===== config.mk =====
export PLATFORM = asap7
export DESIGN_NAME = serial_adder
export DESIGN_NICKNAME = d
export VERILOG_FILES = /design/src/rtl/serial_adder.sv
export SDC_FILE = /design/constraint.sdc
export NUM_CORES = 1
export LEC_CHECK = 0
export BUFFER_PORTS_ARGS = -buffer_cell BUFx2_ASAP7_75t_R
export CORE_UTILIZATION = 30
export CORNER = TC
export DETAILED_ROUTE_END_ITERATION = 12
export GPL_ROUTABILITY_DRIVEN = 0
export PLACE_DENSITY_LB_ADDON = 0.15
export SYNTH_ARGS = -nofsm -noshare
export SYNTH_HDL_FRONTEND = slang
export SYNTH_SLANG_ARGS = --single-unit

===== constraint.sdc =====
# times in ps, capacitances in fF
create_clock -name clk -period 270 [get_ports clk]
set_input_delay 13.5 -clock clk [delete_from_list [all_inputs] [get_ports clk]]
set_output_delay 13.5 -clock clk [all_outputs]
set_load 10 [all_outputs]

===== src/rtl/serial_adder.sv =====
// Bit-serial adder: one full-adder cell fed LSB first, with the carry held in a
// register between cycles. Result, carry-out and signed overflow latch at completion.

module fa (
  input  logic x,
  input  logic y,
  input  logic ci,
  output logic s,
  output logic co
);
  assign s  = x ^ y ^ ci;
  assign co = (x & y) | (ci & (x ^ y));
endmodule

module serial_adder #(
  parameter int WIDTH = 8
) (
  input  logic             clk,
  input  logic             rst,
  input  logic             start,
  input  logic [WIDTH-1:0] a,
  input  logic [WIDTH-1:0] b,
  input  logic             cin,
  output logic             busy,
  output logic             done,
  output logic [WIDTH-1:0] sum,
  output logic             cout,
  output logic             ovf
);
  localparam int CNT_W = $clog2(WIDTH + 1);

  typedef enum logic [1:0] {IDLE, RUN, DONE} state_t;

  state_t             state_q, state_d;
  logic [WIDTH-1:0]   aSr_q, aSr_d;
  logic [WIDTH-1:0]   bSr_q, bSr_d;
  logic [WIDTH-1:0]   sumSr_q, sumSr_d;
  logic               carry_q, carry_d;
  logic [CNT_W-1:0]   cnt_q, cnt_d;
  logic [WIDTH-1:0]   sum_q, sum_d;
  logic               cout_q, cout_d;
  logic               ovf_q, ovf_d;
  logic [WIDTH-1:0]   sumShift;
  logic               faS, faCo;

  fa u_fa (
    .x  (aSr_q[0]),
    .y  (bSr_q[0]),
    .ci (carry_q),
    .s  (faS),
    .co (faCo)
  );

  always_ff @(posedge clk) begin
    if (rst) begin
      state_q <= IDLE;
      aSr_q   <= '0;
      bSr_q   <= '0;
      sumSr_q <= '0;
      carry_q <= 1'b0;
      cnt_q   <= '0;
      sum_q   <= '0;
      cout_q  <= 1'b0;
      ovf_q   <= 1'b0;
    end else begin
      state_q <= state_d;
      aSr_q   <= aSr_d;
      bSr_q   <= bSr_d;
      sumSr_q <= sumSr_d;
      carry_q <= carry_d;
      cnt_q   <= cnt_d;
      sum_q   <= sum_d;
      cout_q  <= cout_d;
      ovf_q   <= ovf_d;
    end
  end

  // The visible result only changes on the final bit, so it survives a new start.
  always_comb begin
    state_d  = state_q;
    aSr_d    = aSr_q;
    bSr_d    = bSr_q;
    sumSr_d  = sumSr_q;
    carry_d  = carry_q;
    cnt_d    = cnt_q;
    sum_d    = sum_q;
    cout_d   = cout_q;
    ovf_d    = ovf_q;
    sumShift = sumSr_q >> 1;
    sumShift[WIDTH-1] = faS;
    case (state_q)
      IDLE: begin
        if (start) begin
          aSr_d   = a;
          bSr_d   = b;
          carry_d = cin;
          cnt_d   = '0;
          state_d = RUN;
        end
      end
      RUN: begin
        aSr_d   = aSr_q >> 1;
        bSr_d   = bSr_q >> 1;
        sumSr_d = sumShift;
        carry_d = faCo;
        cnt_d   = cnt_q + CNT_W'(1);
        if (cnt_q == CNT_W'(WIDTH - 1)) begin
          sum_d   = sumShift;
          cout_d  = faCo;
          ovf_d   = carry_q ^ faCo;
          state_d = DONE;
        end
      end
      DONE: state_d = IDLE;
      default: state_d = IDLE;
    endcase
  end

  assign busy = (state_q == RUN);
  assign done = (state_q == DONE);
  assign sum  = sum_q;
  assign cout = cout_q;
  assign ovf  = ovf_q;
endmodule


-- After elaboration in Yosys (flattened, before gate mapping)
Index checks and enable logic that the tools add are counted.
- reductions and logical operators: 5
- add/sub/neg operators: 1
- equality and inequality tests: 5
- bitwise operators: 6
- muxes and demuxes: 11
- operator list (kind ; count):
    case mux 8 bit (2 select lines) ; 2
    2-to-1 mux 8 bit ; 2
    case mux 4 bit (2 select lines) ; 1
    AND reduction 2 bit ; 3
    adder 4 x 1 -> 4 bit, second input constant ; 1
    equality test 4 x 3 -> 1 bit, second input constant ; 1
    2-to-1 mux 2 bit ; 2
    2-to-1 mux 4 bit ; 1
    case mux 2 bit (2 select lines) ; 1
    XOR 1 bit ; 3
    AND 1 bit ; 2
    equality test 2 x 1 -> 1 bit, second input constant ; 1
    equality test 2 bit, second input constant ; 1
    logical NOT 2 bit ; 1
    inequality test 2 x 1 -> 1 bit, second input constant ; 1
    inequality test 2 bit, second input constant ; 1
    case mux 1 bit (2 select lines) ; 1
    nonzero test 2 bit ; 1
    2-to-1 mux 1 bit ; 1
    bitwise OR 1 bit ; 1
- bits of input ports: 20
- flip-flop bits (word level): 41
- word-level logic and storage cells: 37
- output and inout port bits: 12

-- Longest topological paths before layout
Gate-level depths: netlist of run 1.
- depth after elaboration: 4
- gate-level depth with buffers: 5
- depth with buffers taken out: 5

-- Hierarchy
From an unflattened synthesis of run 1, not the netlist that was laid out.
- cells, all modules: 201
- area, all modules: 28.314 sq um
- by module, submodules not included (module ; seq. area each (sq um) ; times used ; cells an instance ; area an instance (sq um)):
    serial_adder ; 11.664 ; 1 ; 198 ; 27.964
    fa ; 0.000 ; 1 ; 3 ; 0.350

-- Least setup slack after synthesis of run 1
Ideal clock, no wire load.
- kind: reg-to-reg
- start point: reg cnt_q[0]
- end point: reg sum_q[3], in the netlist sum[3]
- data arrival time: 215.9 ps
- stages on the path, launching flop included: 6
- setup time: 20.1 ps
- period minus slack after synthesis: 236.1 ps
- setup slack: 33.9 ps
- data required time: 249.9 ps
- cells stage by stage: DFFHQNx1 OR3x1 OR4x2 BUFx6f NAND2x1 OA211x2
- longest elaborated chain between the ends: 2
- ends and longest elaborated chain (what ; RTL line ; source):
    from (decl) ; 39 ; logic [CNT_W-1:0] cnt_q, cnt_d;
    from (signal assigned) ; 71 ; cnt_q <= cnt_d;
    equality test 4 x 3 -> 1 bit ; 107 ; if (cnt_q == CNT_W'(WIDTH - 1)) begin
    AND reduction 2 bit (no source line) ; -- ;
    to (signal assigned) ; 72 ; sum_q <= sum_d;
    to (decl) ; 40 ; logic [WIDTH-1:0] sum_q, sum_d;
Every way passes these cells.
A chain may end at the register's enable or synchronous reset.

-- Worst setup path in the final report of run 1
- start point: reg cnt_q[2]
- end point: reg cnt_q[3]
- longest elaborated chain between the ends: 2
- ends and longest elaborated chain (what ; RTL line ; source):
    adder 4 x 1 -> 4 bit ; 106 ; cnt_d = cnt_q + CNT_W'(1);
    case mux 4 bit (2 select lines) ; 91 ; case (state_q)
Every way passes these cells.

==> results of run 1 <==
power by group:
part	internal (mW)	leakage [nW]	total [mW]	switching, mW
Clock	0.0395	0.793	0.0973	0.0578
Combinational	0.0296	16.6	0.0582	0.0286
Sequential	0.185	8.94	0.190	0.00473
worst max path at each step:
stage	slack (ps)	end	start	cells after the start
4_1_cts	16	busy	state_q[1]	3
6_report	20	cnt_q[3]	cnt_q[2]	4
3_5_place_dp	24	sum[0]	cnt_q[2]	4
2_1_floorplan	34	sum[3]	cnt_q[0]	5
5_1_grt	6	busy	state_q[1]	3
3_3_place_gp	25	sum[3]	cnt_q[2]	4
layer usage:
layer | wire length, um | track usage | share of wire
M6 | 0 | 0 | 0
M2 | 200 | 0.0961 | 0.43
M3 | 215 | 0.0888 | 0.47
M5 | 20 | 0.0187 | 0.043
M4 | 24 | 0.0165 | 0.052
M7 | 0 | 0 | 0
final cells by class:
class	count	area share
sequential	40	0.354
clock inverter	1	0.00221
inverter	30	0.0403
clock buffer	7	0.0195
tap	68	0.0602
timing repair buffer	62	0.144
multi-input combinational	110	0.380
state kept, by name, indices dropped and copies added (netlist names):
name,flops
aSr_q,8
bSr_q,8
carry_q,1
cnt_q,4
cout,1
ovf,1
state_q,2
sum,8
sumSr_q,7
repair_timing:
action                                 in CTS  in global routing
endpoints found under the hold margin      19                  0
setup buffers                               1                  0
setup endpoints to repair                   1                  0
hold buffers                               20                  0
cell usage after synthesis, drive strengths merged:
library cell,number
OA211,33
OR4,2
OA21,2
NAND2,26
DFFHQN,40
AO32,1
AOI221,1
OR3,3
AO21,9
AND2,3
NOR2,5
FA,1
AOI211,15
AO22,1
AND4,1
AND3,3
OAI21,2
BUF,14
AO221,1
XOR2,1
INV,30
critical path: stages, from the launching register on:
cell and delay (ps):
DFFHQNx1 64, OR3x1 36, OR4x2 81, NOR2x1 24, AO221x2 27
cells by family after synthesis:
group           synth area share
compound gates             0.312
xor+xnor                 0.00602
fa+ha+maj                0.00767
buf+inv                   0.0926
flops                      0.438
simple gates               0.143
stage by stage:
| step | instance area, sq um | worst slack, ps | hold slack [ps] |
|---|---|---|---|
| 3_3_place_gp | 30.7 | 25.2 | 55.9 |
| 5_1_grt | 32.9 | 5.84 | 3.60 |
| 3_5_place_dp | 30.7 | 23.8 | 56.8 |
| 6_report | 32.9 | 20.4 | 7.94 |
| 4_1_cts | 32.9 | 15.6 | 6.29 |
| 2_1_floorplan | 26.6 | 33.9 | 37.1 |
==> results.yml, run 1 <==
timing:
  setup_viol: 0
  period_minus_slack_ps: 250
  clock_skew_ps: 5.62
  hold_viol: 0
  rsz0062_at_grt: "false"
  drv_slew: 0
  setup_tns_ps: 0
  fmax_mhz: 4010
  max_slew.worst_pin.slew_ps: 96.1
  relSlewSlack: 0.700
  period_share: 0.925
clocking:
  insertion_delay_ps: 53
  clk_path_buf_depth: 2
  tritoncts: "built"
  numClockSinks: 40
  cts_buffers: 5
  h-tree-depth: 2
  root_buffer: "BUFx2"
  ctsResizeCount: 0
  clk_pin_slew_ps: 39
logic_synthesis:
  synth_seq_cells: 40
  synthCells: 194
  avgSynthCellArea_sq_um: 0.137
  syn_nets: 215
  syn_area_sq_um: 26.6
  synthTopCellsByArea: "DFFHQNx1, OA211x2, AOI211x1"
  synth_top_cell_area_share: 0.438
  post-synth-top-area-cell: "DFFHQNx1"
  synthDistinctLibCells: 25
  ys_warn_count: 1
  synth-seq-area-share: 0.438
final_layout:
  final-instance-count-excl-fill: 318
  layout_common_cells: "BUFx2, DFFHQNx1, OA211x2"
  area.growth.synth_to_final_pct: 23.7
  fillerInstances: 435
  final_nets: 270
  final_common_cell: "BUFx2"
  multiInputGateArea_sq_um: 12.5
  register_area_sq_um: 11.7
  final_util: 0.384
  drive_gt1_frac: 0.448
  diodes: 0
detailed_routing:
  wl_um: 461
  drc: 0
  drt_pre_antenna_iters: 3
  vias: 1863
  vias_per_cell: 5.86
  antenna_left: 0
  wl_per_cell_um: 1.45
  first_iter_violations: 29
floorplanning:
  placementRows: 34
  ios: 32
  die_area_sq_um: 130
  start_util: 0.310
  core-area_sq_um: 85.8
  die_h_um: 11.4
  fp.dieW_um: 11.4
setup_path:
  r2r-end: "cnt_q[3]"
  r2r_slack_ps: 20
  critPathArrivalTime_ps: 292
  worstSetupPathType: "reg2reg"
  worstPathRequired_ps: 312
  crit_path_end_kind: "register"
  reg2regPathDepth: 4
  cp-start-kind: "register"
  critPathMaxFanout: 21
  r2r_start: "cnt_q[2]"
global_route:
  grt_pass1_vias: 1869
  grt.overflow.total: 0
  grt_start_max_net_pins: 25
  track_usage: 0.0451
  grt_pass1_wl_um: 780
power:
  ir_drop_v: 0.00303
  p_leak_nw: 26.3
  p_per_area_nw_per_um2: 10500
  finalPower_mw: 0.345
place:
  place.port_buffers: 31
  hpwl_um: 324
  dpl.cell_count: 289
worst_hold_path:
  hold_class: "in2reg"
  hold_path_depth: 4
  hold_end: "bSr_q[7]"
  min_from: "b[7]"
status:
  status: "finished clean"
job:
  maxCapViolCount: 0
Note: power is estimated with default switching activity, not from simulation.
==> inputs of run 2 (changes only) <==
- clock period: 270 -> 220 ps (I/O delays scaled with it)
==> run 2 against run 1 <==
The flow now finishes with violations (negative setup slack). Worst setup slack got worse by 24 ps. Combinational power increased by 37%. Power increased by 25%. Fmax increased by 12%.
==> results.yml, run 2 (synthesis results as in run 1) <==
status:
  status: "finished, violations left"
  failed_checks: "negative setup slack"
timing:
  relSlewSlack: 0.782
  drv_slew: 0
  max_slew.worst_pin.slew_ps: 69.7
  setup_ws_ps: -3.75
  setup_viol: 21
  clock_skew_ps: 4.61
  whs_ps: 4.50
  rsz0062_at_grt: "true"
  period_minus_slack_ps: 224
  fmax_mhz: 4470
  period_share: 1.02
  hold_viol: 0
setup_path:
  cp.depth: 7
  cp-start-kind: "register"
  critPathMaxFanout: 6
  worstSetupPathType: "reg2reg"
  cp-startpoint: "state_q[1]"
  crit_buf_inv: 3
  worstPathRequired_ps: 258
  critPathArrivalTime_ps: 262
  cpMaxStageDelayCell: "DFFHQNx1"
  reg2regPathDepth: 7
  crit_path_cell_trace: "BUFx3, BUFx6f, AND2x4, BUFx6f, NAND2x1, OA211x2, AOI211x1"
  cpMostUsedCell: "BUFx6f"
  crit_path_end_kind: "register"
  crit_end: "bSr_q[3]"
  r2r_slack_ps: -4
  r2r_start: "state_q[1]"
  r2r-end: "bSr_q[3]"
  cpLargestDelayFamily: "buffers and inverters"
  critical-path-max-stage-delay_ps: 60
final_layout:
  register_area_sq_um: 11.7
  diodes: 0
  final-instance-count-excl-fill: 331
  layout_common_cells: "BUFx2, DFFHQNx1, OA211x2"
  fillerInstances: 458
  final_nets: 283
  final_area_sq_um: 35.3
  final_common_cell: "BUFx2"
  multiInputGateArea_sq_um: 12.8
  drive_gt1_frac: 0.494
  area.growth.synth_to_final_pct: 32.7
detailed_routing:
  wl_m4_um: 30
  dr_wl_m3_um: 235
  vias_per_cell: 5.85
  wl_um: 519
  antenna_left: 0
  vias: 1936
  drt_pre_antenna_iters: 4
  drc: 0
  first_iter_violations: 45
  wl_per_cell_um: 1.57
  wl_m2_um: 233
floorplanning:
  placementRows: 34
  die_h_um: 11.4
  start_util: 0.310
  core-area_sq_um: 85.8
  die_area_sq_um: 130
  ios: 32
  fp.dieW_um: 11.4
place:
  dpl.cell_count: 297
  place.port_buffers: 31
  place_ws_ps: 1.53
  placed_cell_area_sq_um: 31.7
  hpwl_um: 332
global_route:
  grt_pass1_vias: 1837
  grt.overflow.total: 0
  grt_start_max_net_pins: 25
  track_usage: 0.0497
  grt_pass1_wl_um: 845
clocking:
  insertion_delay_ps: 54
  clk_path_buf_depth: 2
  h-tree-depth: 2
  tritoncts: "built"
  root_buffer: "BUFx2"
  cts_buffers: 5
  numClockSinks: 40
  clk_pin_slew_ps: 40
power:
  finalPower_mw: 0.432
  p_leak_nw: 31.3
  p_per_area_nw_per_um2: 12200
  ir_drop_v: 0.00316
job:
  maxCapViolCount: 0
worst_hold_path:
  hold_class: "in2reg"
## run 2: worst min-delay path by stage
stage,startpoint,to,slack (ps),cells after the start
3_3_place_gp,a[7],aSr_q[7],54,3
5_1_grt,a[7],aSr_q[7],0.6,4
4_1_cts,a[7],aSr_q[7],3,4
3_5_place_dp,b[7],bSr_q[7],54,3
2_1_floorplan,a[7],aSr_q[7],35,2
6_report,a[7],aSr_q[7],4,4
## run 2: metal layers
layer  GRT usage  part of all wire  vias up
M7             0                 0        -
M6             0                 0        0
M1             -                 -      803
M2         0.120              0.45     1046
M4        0.0177             0.058       21
M5        0.0193             0.037        0
M3        0.0876              0.45       66
## run 2: layout make-up
class | instances | area share
Clock buffer | 7 | 0.0182
Clock inverter | 1 | 0.00206
Inverter | 30 | 0.0384
Multi-Input combinational cell | 110 | 0.364
Sequential cell | 40 | 0.330
Tap cell | 68 | 0.0561
Timing Repair Buffer | 75 | 0.191
## run 2: worst register-to-register path, delay by kind of cell (launching register included)
| family | cells | stage delay, ps |
|---|---|---|
| buffers and inverters | 3 | 64 |
| DFF | 1 | 60 |
| AOI/OAI and AO/OA | 2 | 50 |
| and+or+nand+nor | 2 | 35 |
## run 2: what timing repair did
item / CTS / global route
setup buffers: 2 / 1
hold buffers: 19 / 0
pin swaps: 0 / 4
resized for setup: 10 / 10
endpoints found under the setup margin: 6 / 28
cloned: 2 / 2
hold endpoints to repair: 20 / 0
## run 2: report_power, final
part,leakage (nW),switching (mW),internal [mW]
combinational,21.5,0.0376,0.0420
clock,0.793,0.0717,0.0485
sequential,8.94,0.00586,0.227
total,31.3,0.115,0.317
## run 2: stage by stage
step                 util  setup TNS (ps)
finish              0.412           -39.2
global route        0.412            -184
CTS                 0.402           -14.6
detailed placement  0.369               0
global placement    0.369               0
floorplan               -            -108
